--- src/rtl/pattern_tx.sv ---
// pattern_tx: serialises a captured word MSB-first onto dout, optionally
// repeating it with zero-filled idle gaps between repeats, then pulses done.
//
// Parameters
//   WIDTH  maximum payload bits per word
//   GAP    idle cycles inserted between repeated words (0..15)
//
// Ports
//   clk     rising-edge clock
//   rst     synchronous active-high reset
//   start   transfer request, accepted only while ready=1
//   data    payload word, sent from bit len-1 down to bit 0
//   len     bits per word (0 or >WIDTH means WIDTH)
//   rpt     additional repeats (word sent rpt+1 times)
//   ready   high only while idle
//   dout    serial bit stream
//   dvalid  high while dout carries a payload bit
//   busy    high while shifting, gapping or signalling done
//   done    one-cycle pulse after the final bit of the final repeat
//
// Every output is a register loaded from the next-state logic, so the first
// payload bit appears in the cycle after start is accepted.
module pattern_tx #(
  parameter int WIDTH = 8,
  parameter int GAP   = 1
) (
  input  logic             clk,
  input  logic             rst,
  input  logic             start,
  input  logic [WIDTH-1:0] data,
  input  logic [3:0]       len,
  input  logic [3:0]       rpt,
  output logic             ready,
  output logic             dout,
  output logic             dvalid,
  output logic             busy,
  output logic             done
);

  // Length/counter width: wide enough for WIDTH and for the 4-bit len input.
  localparam int LW = ($clog2(WIDTH + 1) > 4) ? $clog2(WIDTH + 1) : 4;
  localparam logic [3:0] GAP_LAST = (GAP > 0) ? 4'(GAP - 1) : 4'd0;

  typedef enum logic [1:0] {
    S_IDLE  = 2'd0,
    S_SHIFT = 2'd1,
    S_GAP   = 2'd2,
    S_DONE  = 2'd3
  } state_t;

  state_t           state, state_n;
  logic [WIDTH-1:0] word, word_n;
  logic [LW-1:0]    len_r, len_n;
  logic [3:0]       rpt_r, rpt_n;
  logic [LW-1:0]    cnt, cnt_n;
  logic [3:0]       gap_c, gap_n;
  logic             ready_n, dout_n, dvalid_n, busy_n, done_n;

  // Illegal lengths (0 or longer than the word) fall back to the full word.
  function automatic logic [LW-1:0] eff_len(input logic [3:0] l);
    if (l == 4'd0 || LW'(l) > LW'(WIDTH))
      return LW'(WIDTH);
    return LW'(l);
  endfunction

  function automatic logic bit_at(input logic [WIDTH-1:0] w, input logic [LW-1:0] pos);
    logic [WIDTH-1:0] s;
    s = w >> pos;
    return s[0];
  endfunction

  always_comb begin
    state_n  = state;
    word_n   = word;
    len_n    = len_r;
    rpt_n    = rpt_r;
    cnt_n    = cnt;
    gap_n    = gap_c;
    ready_n  = 1'b0;
    dout_n   = 1'b0;
    dvalid_n = 1'b0;
    busy_n   = 1'b0;
    done_n   = 1'b0;

    case (state)
      S_IDLE: begin
        ready_n = 1'b1;
        if (start) begin
          word_n   = data;
          len_n    = eff_len(len);
          rpt_n    = rpt;
          cnt_n    = '0;
          state_n  = S_SHIFT;
          ready_n  = 1'b0;
          busy_n   = 1'b1;
          dvalid_n = 1'b1;
          dout_n   = bit_at(data, eff_len(len) - LW'(1));
        end
      end

      // cnt is the index (0-based, MSB first) of the bit currently on dout.
      S_SHIFT: begin
        busy_n = 1'b1;
        if (cnt == len_r - LW'(1)) begin
          if (rpt_r != 4'd0) begin
            if (GAP > 0) begin
              state_n = S_GAP;
              gap_n   = 4'd0;
            end else begin
              // No gap: restart the word immediately so dvalid stays high.
              cnt_n    = '0;
              rpt_n    = rpt_r - 4'd1;
              dvalid_n = 1'b1;
              dout_n   = bit_at(word, len_r - LW'(1));
            end
          end else begin
            state_n = S_DONE;
            done_n  = 1'b1;
          end
        end else begin
          cnt_n    = cnt + LW'(1);
          dvalid_n = 1'b1;
          dout_n   = bit_at(word, len_r - LW'(2) - cnt);
        end
      end

      S_GAP: begin
        busy_n = 1'b1;
        if (gap_c == GAP_LAST) begin
          state_n  = S_SHIFT;
          cnt_n    = '0;
          rpt_n    = rpt_r - 4'd1;
          dvalid_n = 1'b1;
          dout_n   = bit_at(word, len_r - LW'(1));
        end else begin
          gap_n = gap_c + 4'd1;
        end
      end

      S_DONE: begin
        state_n = S_IDLE;
        ready_n = 1'b1;
      end

      default: begin
        state_n = S_IDLE;
        ready_n = 1'b1;
      end
    endcase
  end

  // Control and output register stage.
  always_ff @(posedge clk) begin
    if (rst) begin
      state  <= S_IDLE;
      len_r  <= '0;
      rpt_r  <= '0;
      cnt    <= '0;
      gap_c  <= '0;
      ready  <= 1'b1;
      dout   <= 1'b0;
      dvalid <= 1'b0;
      busy   <= 1'b0;
      done   <= 1'b0;
    end else begin
      state  <= state_n;
      len_r  <= len_n;
      rpt_r  <= rpt_n;
      cnt    <= cnt_n;
      gap_c  <= gap_n;
      ready  <= ready_n;
      dout   <= dout_n;
      dvalid <= dvalid_n;
      busy   <= busy_n;
      done   <= done_n;
    end
  end

  // Captured payload word; only ever read while a transfer is active.
  always_ff @(posedge clk) begin
    word <= word_n;
  end

endmodule

--- config.mk ---
export PLATFORM = ihp-sg13g2
export DESIGN_NAME = pattern_tx
export DESIGN_NICKNAME = d
export VERILOG_FILES = /design/src/rtl/pattern_tx.sv
export SDC_FILE = /design/constraint.sdc
export NUM_CORES = 1
export LEC_CHECK = 0
export BUFFER_PORTS_ARGS = -buffer_cell sg13g2_buf_2
export CORE_ASPECT_RATIO = 1.1
export CORE_MARGIN = 20
export CORE_UTILIZATION = 58
export DETAILED_ROUTE_END_ITERATION = 7
export GPL_ROUTABILITY_DRIVEN = 0
export PLACE_DENSITY = 0.91
export RECOVER_POWER = 25
export REMOVE_ABC_BUFFERS = 1
export SYNTH_ARGS = -nofsm -noshare
export SYNTH_HDL_FRONTEND = slang
export SYNTH_SLANG_ARGS = --single-unit
--- constraint.sdc ---
create_clock -name clk -period 1.6 [get_ports clk]
set_input_delay 0.24 -clock clk [delete_from_list [all_inputs] [get_ports clk]]
set_output_delay 0.24 -clock clk [all_outputs]
set_load 0.03 [all_outputs]
==> results of run 1 <==
==> layer usage <==
layer | vias up | routed length (um) | track usage, %
Metal1 | 887 | - | -
Metal2 | 712 | 3190 | 16.5
Metal3 | 34 | 2510 | 9.96
Metal4 | 0 | 138 | 0
Metal5 | - | 0 | 0
==> power groups by stage <==
| stage | logic (mW) | clock network (mW) | registers, mW |
|---|---|---|---|
| 3_3_place_gp | 0.216 | 0 | 1.15 |
| 5_1_grt | 0.244 | 0.428 | 1.15 |
| 3_5_place_dp | 0.222 | 0 | 1.15 |
| 6_report | 0.223 | 0.384 | 1.14 |
| 4_1_cts | 0.223 | 0.395 | 1.14 |
| 2_1_floorplan | 0.156 | 0 | 1.15 |
==> registers in the layout (all words and copies together) (netlist names), 2 cells and up <==
signal / cells
word: 8
cnt: 4
gap_c: 4
len_r: 4
rpt_r: 4
state: 2
==> path summary, 6_finish.rpt <==
| kind | to | cells past startpoint | start |
|---|---|---|---|
| max | gap_c[2]$_SDFFE_PP0P_ | 7 | len_r[0]$_SDFFE_PP0P_ |
| min | state[1]$_SDFFE_PP0P_ | 2 | rst |
| max reg2reg | gap_c[2]$_SDFFE_PP0P_ | 7 | len_r[0]$_SDFFE_PP0P_ |
| min reg2reg | gap_c[3]$_SDFFE_PP0P_ | 2 | gap_c[3]$_SDFFE_PP0P_ |
==> through the flow <==
step / instances / util, %
global placement: 270 / 69.3
global route: 280 / 71.6
detailed placement: 270 / 69.3
finish: 280 / 71.6
floorplan: 240 / -
CTS: 280 / 71.8
==> critical path, delay by kind of cell (launching register included) <==
kind / cells / cell delay [ns]
simple gates: 1 / 0.15
buf+inv: 1 / 0.14
flops: 1 / 0.23
compound gates: 5 / 0.72
==> final cells by class <==
| class | instances | area, um2 |
|---|---|---|
| Timing Repair Buffer | 30 | 250 |
| Fill cell | 271 | 1560 |
| Clock inverter | 1 | 5.44 |
| Inverter | 8 | 43.5 |
| Multi-Input combinational cell | 170 | 1780 |
| Sequential cell | 31 | 1520 |
| Tie cell | 31 | 225 |
| Clock buffer | 9 | 131 |
==> logic make-up (layout without fill, tap and decap cells) <==
group	Yosys count	in the layout	share of synthesized area, %
other	1	31	0.213
buffers and inverters	14	48	3.24
muxes	15	15	9.14
and+or+nand+nor	95	95	24.9
xor gates and xnor gates	5	5	2.13
AOI/OAI and AO/OA	55	55	15.9
DFF	31	31	44.5
==> placed cells by master (no fill, tap or decap), types with 12 or more instances in the layout <==
cell,n
sg13g2_nand2_1,21
sg13g2_a21oi_1,24
sg13g2_buf_1,12
sg13g2_nor2_1,18
sg13g2_tiehi,31
sg13g2_buf_2,18
sg13g2_nand2b_1,12
sg13g2_dfrbpq_1,31
sg13g2_o21ai_1,18
sg13g2_mux2_1,13
==> flow_results.xml, run 1 <==
<?xml version="1.0" encoding="UTF-8"?>
<metrics>
  <group name="run_status">
    <metric name="run_status" unit="">finished clean</metric>
  </group>
  <group name="floorplanning">
    <metric name="tap-cell-count" unit="">0</metric>
    <metric name="die_w" unit="um">113</metric>
    <metric name="row_count" unit="">20</metric>
    <metric name="start_util" unit="%">61.9</metric>
    <metric name="placeableCoreArea" unit="um2">5520</metric>
    <metric name="dieHeight" unit="um">120</metric>
    <metric name="die_area" unit="um2">13600</metric>
    <metric name="io_pins" unit="">24</metric>
  </group>
  <group name="drt">
    <metric name="via_count" unit="">1633</metric>
    <metric name="first_iter_violations" unit="">126</metric>
    <metric name="firstDrtPassIters" unit="">4</metric>
    <metric name="wl_per_cell" unit="um">20.8</metric>
    <metric name="detail-route-antenna-nets" unit="">0</metric>
    <metric name="drt-vias-per-instance" unit="">5.83</metric>
    <metric name="drt_drc_violations_left" unit="">0</metric>
    <metric name="finalWirelength" unit="um">5830</metric>
  </group>
  <group name="power_and_ir_drop">
    <metric name="net-switching-power" unit="mW">0.323</metric>
    <metric name="p_int" unit="mW">1.43</metric>
    <metric name="power_per_cell_area" unit="nW/um2">443</metric>
    <metric name="fin_total_pwr" unit="mW">1.75</metric>
    <metric name="ir_worst_vdd" unit="uV">4090</metric>
    <metric name="sw_frac_of_total" unit="%">18.4</metric>
    <metric name="sequentialPowerShare" unit="%">65.3</metric>
    <metric name="comb_power_share" unit="%">12.7</metric>
    <metric name="share_clk_of_total_power" unit="%">21.9</metric>
    <metric name="power_leakage" unit="nW">116</metric>
  </group>
  <group name="sta">
    <metric name="rsz0062_at_grt" unit="">no</metric>
    <metric name="clock_skew" unit="ns">0.00507</metric>
    <metric name="setup_viol_count_final" unit="">0</metric>
    <metric name="tightestPinTransition" unit="ns">0.233</metric>
    <metric name="final.hold.worst_slack" unit="ns">0.201</metric>
    <metric name="timing.final.hold_violations" unit="">0</metric>
    <metric name="maxSlewViolCount" unit="">0</metric>
    <metric name="setup-tns-final" unit="ns">0</metric>
    <metric name="fanout_violations" unit="">0</metric>
    <metric name="period_needed" unit="ns">1.35</metric>
    <metric name="max_freq" unit="MHz">741</metric>
    <metric name="slew_headroom" unit="%">90.7</metric>
    <metric name="timing.final.ws_setup" unit="ns">0.250</metric>
    <metric name="finalCritPeriodShare" unit="%">84.4</metric>
  </group>
  <group name="setup_path">
    <metric name="worst-r2r-setup-slack" unit="ns">0.25</metric>
    <metric name="crit_required" unit="ns">1.70</metric>
    <metric name="crit_path_cell_trace" unit="">buf_1 -&gt; nor2b_1 -&gt; a22oi_1 -&gt; o21ai_1 -&gt; a21oi_1 -&gt; a21oi_1 -&gt; a21oi_1</metric>
    <metric name="crit_arrival" unit="ns">1.45</metric>
    <metric name="critPathSlowestCell" unit="">sg13g2_dfrbpq_1</metric>
    <metric name="setup.worst_path.class" unit="">flop to flop</metric>
    <metric name="worst_path_most_repeated_cell" unit="">sg13g2_a21oi_1</metric>
    <metric name="critical_path.endpoint_type" unit="">flop</metric>
    <metric name="setup.worst_path.start_class" unit="">flop</metric>
    <metric name="maximum_fanout_along_the_worst_path" unit="">6</metric>
    <metric name="timing.critical_path.slowest_cell_delay" unit="ns">0.23</metric>
  </group>
  <group name="global_routing">
    <metric name="overflow" unit="">0</metric>
    <metric name="grt_antenna_before_repair" unit="">0</metric>
    <metric name="track_usage" unit="%">6.41</metric>
    <metric name="grt_pass1_wl" unit="um">9420</metric>
    <metric name="first_global_vias" unit="">1591</metric>
    <metric name="grt_start_max_net_pins" unit="">9</metric>
  </group>
  <group name="clock_network">
    <metric name="max-clock-path-buffers" unit="">2</metric>
    <metric name="cts-root-buf" unit="">sg13g2_buf_4</metric>
    <metric name="numClockSinks" unit="">31</metric>
    <metric name="cts_hold_buf" unit="">0</metric>
    <metric name="clock_network_latency_to_the_later_pin_of_the_worst_skew_pair" unit="ns">0.22</metric>
    <metric name="post_cts_resize_count" unit="">0</metric>
    <metric name="post-cts-setup-buffers" unit="">0</metric>
    <metric name="numCtsBuffers" unit="">9</metric>
    <metric name="cts.htree.levels" unit="">3</metric>
    <metric name="clkTransAtPathRegs" unit="ns">0.04</metric>
    <metric name="tritoncts_clock_tree" unit="">done</metric>
  </group>
  <group name="placement">
    <metric name="dpl.hpwl" unit="um">4570</metric>
    <metric name="detailedPlace.worstSlack" unit="ns">0.286</metric>
    <metric name="detailed_place.area" unit="um2">3820</metric>
    <metric name="io_buffer_count" unit="">23</metric>
  </group>
  <group name="worst_hold_path">
    <metric name="hold_class" unit="">primary input to flop</metric>
  </group>
  <group name="yosys">
    <metric name="synth_top_area_share" unit="%">44.5</metric>
    <metric name="syn_area" unit="um2">3410</metric>
    <metric name="synthTopCellsByCount" unit="">sg13g2_dfrbpq_1, sg13g2_a21oi_1, sg13g2_nand2_1</metric>
    <metric name="syn-instance-count" unit="">216</metric>
    <metric name="ys_dominant_reg_cell" unit="">sg13g2_dfrbpq_1</metric>
    <metric name="synth_cell_types" unit="">31</metric>
    <metric name="post-synth-top-area-cell" unit="">sg13g2_dfrbpq_1</metric>
    <metric name="synth.avg_cell_area" unit="um2">15.8</metric>
    <metric name="yosys-top-cells-area" unit="">sg13g2_dfrbpq_1, sg13g2_mux2_1, sg13g2_a21oi_1, sg13g2_o21ai_1, sg13g2_nand2_1</metric>
    <metric name="ys_ff_latch" unit="">31</metric>
    <metric name="synth.yosys.warnings" unit="">1</metric>
    <metric name="post-synth-top-count-cell" unit="">sg13g2_dfrbpq_1</metric>
    <metric name="yosysSeqAreaShare" unit="%">44.5</metric>
  </group>
  <group name="layout">
    <metric name="area_growth_syn_to_layout" unit="%">15.7</metric>
    <metric name="fin_area" unit="um2">3950</metric>
    <metric name="antenna-diode-count" unit="">0</metric>
    <metric name="nNetsFinal" unit="">300</metric>
    <metric name="layout-drive-gt1-share" unit="%">12.1</metric>
  </group>
  <group name="job">
    <metric name="max_cap_viol_count" unit="">0</metric>
  </group>
</metrics>
(Power assumes the default switching activity.)
==> run 2, diff against run 1 <==
Clock period 1.6 ns to 1.25 ns, I/O delays scaled along.
==> flow_results.xml, run 2 (synthesis gave the netlist of run 1 again) <==
<?xml version="1.0" encoding="UTF-8"?>
<metrics>
  <group name="layout">
    <metric name="area_growth_syn_to_layout" unit="%">20.3</metric>
    <metric name="layout_common_cells" unit="">sg13g2_tiehi, sg13g2_dfrbpq_1, sg13g2_buf_1</metric>
    <metric name="mostFrequentLayoutCell" unit="">sg13g2_tiehi</metric>
    <metric name="layout-drive-gt1-share" unit="%">16.2</metric>
    <metric name="fin_cells" unit="">296</metric>
    <metric name="num-fill-cells" unit="">252</metric>
    <metric name="largest_register_ffs" unit="">8</metric>
    <metric name="area_of_the_multi_input_gates" unit="um2">1800</metric>
    <metric name="regMostFlops" unit="">word</metric>
    <metric name="post-route-util" unit="%">74.5</metric>
    <metric name="nNetsFinal" unit="">316</metric>
    <metric name="antenna-diode-count" unit="">0</metric>
    <metric name="ff_latch_area" unit="um2">1530</metric>
  </group>
  <group name="power_and_ir_drop">
    <metric name="fin_total_pwr" unit="mW">2.28</metric>
    <metric name="sw_frac_of_total" unit="%">19.1</metric>
    <metric name="ir_worst_vdd" unit="uV">4190</metric>
    <metric name="share_clk_of_total_power" unit="%">22.0</metric>
    <metric name="comb_power_share" unit="%">13.5</metric>
    <metric name="power_per_cell_area" unit="nW/um2">554</metric>
    <metric name="net-switching-power" unit="mW">0.434</metric>
    <metric name="sequentialPowerShare" unit="%">64.5</metric>
    <metric name="p_int" unit="mW">1.84</metric>
    <metric name="power_leakage" unit="nW">111</metric>
  </group>
  <group name="sta">
    <metric name="slew_headroom" unit="%">90.6</metric>
    <metric name="tightestPinTransition" unit="ns">0.236</metric>
    <metric name="finalCritPeriodShare" unit="%">98.5</metric>
    <metric name="timing.final.hold_violations" unit="">0</metric>
    <metric name="period_needed" unit="ns">1.23</metric>
    <metric name="maxSlewViolCount" unit="">0</metric>
    <metric name="timing.final.ws_setup" unit="ns">0.0186</metric>
    <metric name="setup_viol_count_final" unit="">0</metric>
    <metric name="setup-tns-final" unit="ns">0</metric>
    <metric name="fanout_violations" unit="">0</metric>
    <metric name="max_freq" unit="MHz">812</metric>
    <metric name="clock_skew" unit="ns">0.00536</metric>
  </group>
  <group name="drt">
    <metric name="firstDrtPassIters" unit="">4</metric>
    <metric name="first_iter_violations" unit="">137</metric>
    <metric name="wl_per_cell" unit="um">21.6</metric>
    <metric name="metal2_length" unit="um">3460</metric>
    <metric name="detail-route-antenna-nets" unit="">0</metric>
    <metric name="drt_drc_violations_left" unit="">0</metric>
    <metric name="metal4WireLength" unit="um">258</metric>
    <metric name="metal3_length" unit="um">2680</metric>
    <metric name="drt-vias-per-instance" unit="">5.90</metric>
    <metric name="finalWirelength" unit="um">6390</metric>
    <metric name="via_count" unit="">1746</metric>
    <metric name="dr.max_layer_used" unit="">Metal4</metric>
  </group>
  <group name="clock_network">
    <metric name="clkTransAtPathRegs" unit="ns">0.04</metric>
    <metric name="cts.htree.levels" unit="">3</metric>
    <metric name="tritoncts_clock_tree" unit="">done</metric>
    <metric name="cts-root-buf" unit="">sg13g2_buf_4</metric>
    <metric name="numCtsBuffers" unit="">9</metric>
    <metric name="numClockSinks" unit="">31</metric>
    <metric name="cts_hold_buf" unit="">0</metric>
    <metric name="max-clock-path-buffers" unit="">2</metric>
    <metric name="clock_network_latency_to_the_later_pin_of_the_worst_skew_pair" unit="ns">0.23</metric>
  </group>
  <group name="floorplanning">
    <metric name="start_util" unit="%">61.9</metric>
    <metric name="placeableCoreArea" unit="um2">5520</metric>
    <metric name="die_area" unit="um2">13600</metric>
    <metric name="row_count" unit="">20</metric>
    <metric name="tap-cell-count" unit="">0</metric>
    <metric name="dieHeight" unit="um">120</metric>
    <metric name="io_pins" unit="">24</metric>
    <metric name="die_w" unit="um">113</metric>
  </group>
  <group name="setup_path">
    <metric name="critical_path.endpoint_type" unit="">flop</metric>
    <metric name="maximum_fanout_along_the_worst_path" unit="">5</metric>
    <metric name="crit_required" unit="ns">1.35</metric>
    <metric name="crit_arrival" unit="ns">1.33</metric>
    <metric name="setup.worst_path.start_class" unit="">flop</metric>
    <metric name="setup.worst_path.class" unit="">flop to flop</metric>
  </group>
  <group name="worst_hold_path">
    <metric name="hold_class" unit="">primary input to flop</metric>
  </group>
  <group name="global_routing">
    <metric name="overflow" unit="">0</metric>
    <metric name="grt_pass1_wl" unit="um">10000</metric>
    <metric name="grt_antenna_before_repair" unit="">0</metric>
    <metric name="track_usage" unit="%">6.80</metric>
    <metric name="grt_start_max_net_pins" unit="">9</metric>
    <metric name="first_global_vias" unit="">1702</metric>
  </group>
  <group name="placement">
    <metric name="io_buffer_count" unit="">23</metric>
    <metric name="dpl.hpwl" unit="um">4770</metric>
    <metric name="placed_cells" unit="">275</metric>
    <metric name="detailedPlace.worstSlack" unit="ns">-0.00624</metric>
  </group>
  <group name="run_status">
    <metric name="run_status" unit="">finished clean</metric>
  </group>
  <group name="job">
    <metric name="max_cap_viol_count" unit="">0</metric>
  </group>
</metrics>
-- run 2: changes by cell type in the layout (fill, tap and decap cells not counted) --
cell and change:
sg13g2_nor2b_1 -2, sg13g2_nor2b_2 +2, sg13g2_nand2b_1 -1, sg13g2_dfrbpq_2 +5, sg13g2_buf_1 +12, sg13g2_a21oi_2 +2
sg13g2_dfrbpq_1 -5, sg13g2_buf_2 +4, sg13g2_nand2b_2 +1, sg13g2_a21oi_1 -2
-- run 2: cell type report --
class / instances / area share [%]
multi-input cells: 170 / 43.9
tie cells: 31 / 5.48
clock inverters: 1 / 0.133
flip-flops and latches: 31 / 37.2
clock buffers: 9 / 3.18
repair buffers: 46 / 9.10
inverters: 8 / 1.06
-- run 2: per-stage QoR --
stage          hold WS, ns  area [um2]
6_report             0.104        4110
3_5_place_dp         0.303        3860
2_1_floorplan        0.240        3570
4_1_cts             0.0969        4010
3_3_place_gp         0.301        3860
5_1_grt             0.0859        4110
-- run 2: what timing repair did --
action | in CTS | in global routing
setup endpoints to repair | 3 | 12
pin swaps | 1 | 5
setup buffers | 1 | 10
gates resized for setup | 1 | 9
cloned | 0 | 0
-- run 2: worst paths after layout --
path	startpoint	to	slack [ns]	cells after the start
hold / removal	rst	state[1]$_SDFFE_PP0P_	0.10	2
setup reg to reg	gap_c[1]$_SDFFE_PP0P_	cnt[2]$_SDFFE_PP0P_	0.02	7
setup / recovery	gap_c[1]$_SDFFE_PP0P_	cnt[2]$_SDFFE_PP0P_	0.02	7
hold reg to reg	gap_c[3]$_SDFFE_PP0P_	gap_c[3]$_SDFFE_PP0P_	0.31	2
-- run 2: routing by layer --
metal	vias to the layer above	track usage, %
Metal1	920	-
Metal2	773	17.8
Metal3	53	10.4
Metal4	0	0
Metal5	-	0
-- run 2: worst max-delay path, cell delays in order, from the launching register on --
cell and delay (ns):
sg13g2_dfrbpq_1 0.21, sg13g2_nor4_2 0.25, sg13g2_buf_1 0.12, sg13g2_and2_1 0.10, sg13g2_nor4_1 0.05, sg13g2_a21o_2 0.18, sg13g2_o21ai_1 0.11, sg13g2_a21oi_1 0.09
-- run 2: power by group through the flow --
| stage | Combinational (mW) | Sequential, mW | Clock [mW] |
|---|---|---|---|
| global route | 0.338 | 1.47 | 0.561 |
| finish | 0.308 | 1.47 | 0.500 |
| floorplan | 0.200 | 1.47 | 0 |
| CTS | 0.298 | 1.46 | 0.509 |
| global placement | 0.285 | 1.47 | 0 |
| detailed placement | 0.294 | 1.48 | 0 |
==> run 3, diff against run 2 <==
Settings changed: CORE_UTILIZATION 58 to 60, PLACE_DENSITY 0.91 to 0.93.
Clock period 1.25 ns to 1.45 ns, I/O delays scaled along.
==> flow_results.xml, run 3 (synthesis gave the netlist of run 1 again) <==
<?xml version="1.0" encoding="UTF-8"?>
<metrics>
  <group name="placement">
    <metric name="io_buffer_count" unit="">23</metric>
    <metric name="dpl.hpwl" unit="um">5080</metric>
    <metric name="placed_cells" unit="">271</metric>
  </group>
  <group name="sta">
    <metric name="timing.final.hold_violations" unit="">0</metric>
    <metric name="tightestPinTransition" unit="ns">0.245</metric>
    <metric name="setup-tns-final" unit="ns">0</metric>
    <metric name="slew_headroom" unit="%">90.2</metric>
    <metric name="clock_skew" unit="ns">0.00629</metric>
    <metric name="period_needed" unit="ns">1.30</metric>
    <metric name="maxSlewViolCount" unit="">0</metric>
    <metric name="setup_viol_count_final" unit="">0</metric>
    <metric name="fanout_violations" unit="">0</metric>
    <metric name="max_freq" unit="MHz">769</metric>
    <metric name="finalCritPeriodShare" unit="%">89.7</metric>
    <metric name="rsz0062_at_grt" unit="">no</metric>
  </group>
  <group name="layout">
    <metric name="area_growth_syn_to_layout" unit="%">15.9</metric>
    <metric name="layout_common_cells" unit="">sg13g2_dfrbpq_1, sg13g2_tiehi, sg13g2_a21oi_1</metric>
    <metric name="regMostFlops" unit="">word</metric>
    <metric name="largest_register_ffs" unit="">8</metric>
    <metric name="num-fill-cells" unit="">265</metric>
    <metric name="layout-drive-gt1-share" unit="%">12.1</metric>
    <metric name="nNetsFinal" unit="">301</metric>
    <metric name="antenna-diode-count" unit="">0</metric>
    <metric name="post-route-util" unit="%">73.2</metric>
    <metric name="fin_cells" unit="">281</metric>
  </group>
  <group name="floorplanning">
    <metric name="tap-cell-count" unit="">0</metric>
    <metric name="start_util" unit="%">63.2</metric>
    <metric name="die_w" unit="um">112</metric>
    <metric name="die_area" unit="um2">13300</metric>
    <metric name="dieHeight" unit="um">119</metric>
    <metric name="placeableCoreArea" unit="um2">5410</metric>
    <metric name="io_pins" unit="">24</metric>
    <metric name="row_count" unit="">20</metric>
  </group>
  <group name="global_routing">
    <metric name="track_usage" unit="%">6.97</metric>
    <metric name="grt_antenna_before_repair" unit="">0</metric>
    <metric name="first_global_vias" unit="">1655</metric>
    <metric name="overflow" unit="">0</metric>
    <metric name="grt_pass1_wl" unit="um">9990</metric>
    <metric name="grt_start_max_net_pins" unit="">9</metric>
  </group>
  <group name="run_status">
    <metric name="run_status" unit="">finished clean</metric>
  </group>
  <group name="setup_path">
    <metric name="cp_num_cells" unit="">6</metric>
    <metric name="setup.worst_path.class" unit="">flop to flop</metric>
    <metric name="crit_arrival" unit="ns">1.39</metric>
    <metric name="crit_required" unit="ns">1.54</metric>
    <metric name="timing.critical_path.slowest_cell_delay" unit="ns">0.30</metric>
    <metric name="worst_path_dominant_cell_family" unit="">multiplexers</metric>
    <metric name="cp.buffers_inverters" unit="">0</metric>
    <metric name="setup.worst_path.start_class" unit="">flop</metric>
    <metric name="worst_path_most_repeated_cell" unit="">sg13g2_xnor2_1</metric>
    <metric name="critPathSlowestCell" unit="">sg13g2_mux4_1</metric>
    <metric name="reg2reg_depth" unit="">6</metric>
    <metric name="crit_path_cell_trace" unit="">xnor2_1 -&gt; xnor2_1 -&gt; mux4_1 -&gt; mux2_1 -&gt; nand3_1 -&gt; a21oi_1</metric>
    <metric name="critical_path.endpoint_type" unit="">flop</metric>
    <metric name="maximum_fanout_along_the_worst_path" unit="">7</metric>
  </group>
  <group name="clock_network">
    <metric name="post-cts-setup-buffers" unit="">0</metric>
    <metric name="clock_network_latency_to_the_later_pin_of_the_worst_skew_pair" unit="ns">0.22</metric>
    <metric name="clkTransAtPathRegs" unit="ns">0.04</metric>
    <metric name="max-clock-path-buffers" unit="">2</metric>
    <metric name="post_cts_resize_count" unit="">0</metric>
    <metric name="cts-root-buf" unit="">sg13g2_buf_4</metric>
    <metric name="tritoncts_clock_tree" unit="">done</metric>
    <metric name="cts_hold_buf" unit="">0</metric>
    <metric name="numClockSinks" unit="">31</metric>
    <metric name="numCtsBuffers" unit="">9</metric>
    <metric name="cts.htree.levels" unit="">3</metric>
  </group>
  <group name="drt">
    <metric name="first_iter_violations" unit="">200</metric>
    <metric name="finalWirelength" unit="um">6380</metric>
    <metric name="firstDrtPassIters" unit="">4</metric>
    <metric name="via_count" unit="">1701</metric>
    <metric name="detail-route-antenna-nets" unit="">0</metric>
    <metric name="metal2_length" unit="um">3340</metric>
    <metric name="metal4WireLength" unit="um">552</metric>
    <metric name="metal3_length" unit="um">2480</metric>
    <metric name="drt-vias-per-instance" unit="">6.05</metric>
    <metric name="drt_drc_violations_left" unit="">0</metric>
    <metric name="wl_per_cell" unit="um">22.7</metric>
  </group>
  <group name="job">
    <metric name="max_cap_viol_count" unit="">0</metric>
  </group>
  <group name="worst_hold_path">
    <metric name="hold_class" unit="">primary input to flop</metric>
    <metric name="hold_depth" unit="">2</metric>
  </group>
  <group name="power_and_ir_drop">
    <metric name="ir_worst_vdd" unit="uV">4290</metric>
    <metric name="power_leakage" unit="nW">109</metric>
    <metric name="power_per_cell_area" unit="nW/um2">490</metric>
  </group>
</metrics>
-- run 3: cell types whose count changed in the layout (fill, tap and decap cells not counted), sizes merged --
cell and change:
buf -15
-- run 3: area by class of cell --
| class | instances | area, um2 | share of cell area [%] |
|---|---|---|---|
| inverter | 8 | 43.5 | 1.10 |
| timing repair buffer | 31 | 258 | 6.51 |
| clock inverter | 1 | 5.44 | 0.137 |
| tie | 31 | 225 | 5.68 |
| sequential | 31 | 1520 | 38.4 |
| clock buffer | 9 | 131 | 3.30 |
| multi-input combinational | 170 | 1780 | 44.9 |
-- run 3: per-stage QoR --
step | power [mW] | hold WS, ns | cell area (um2) | setup WS (ns)
6_report | 1.94 | 0.193 | 3960 | 0.150
2_1_floorplan | 1.44 | 0.270 | 3570 | 0.241
3_3_place_gp | 1.51 | 0.303 | 3830 | 0.242
4_1_cts | 1.95 | 0.180 | 3970 | 0.156
3_5_place_dp | 1.52 | 0.306 | 3830 | 0.175
5_1_grt | 2.01 | 0.171 | 3960 | 0.0568
-- run 3: power by group --
group | switching (mW) | total [mW] | internal, mW
clock network | 0.195 | 0.424 | 0.228
registers | 0.0378 | 1.26 | 1.23
logic | 0.130 | 0.253 | 0.124
total | 0.363 | 1.94 | 1.58
-- run 3: path summary, 6_finish.rpt --
check	from	end	slack, ns
setup / recovery	cnt[1]$_SDFFE_PP0P_	dout$_SDFF_PP0_	0.15
hold / removal	rst	state[0]$_SDFFE_PP0P_	0.19
setup reg to reg	cnt[1]$_SDFFE_PP0P_	dout$_SDFF_PP0_	0.15
hold reg to reg	gap_c[3]$_SDFFE_PP0P_	gap_c[3]$_SDFFE_PP0P_	0.32
-- run 3: metal layers --
metal | vias up | share of wire (%) | GRT usage (%)
Metal1 | 889 | - | -
Metal4 | 2 | 8.6 | 0.921
Metal3 | 72 | 39 | 9.62
Metal2 | 738 | 52 | 18.7
Metal5 | - | 0.16 | 0
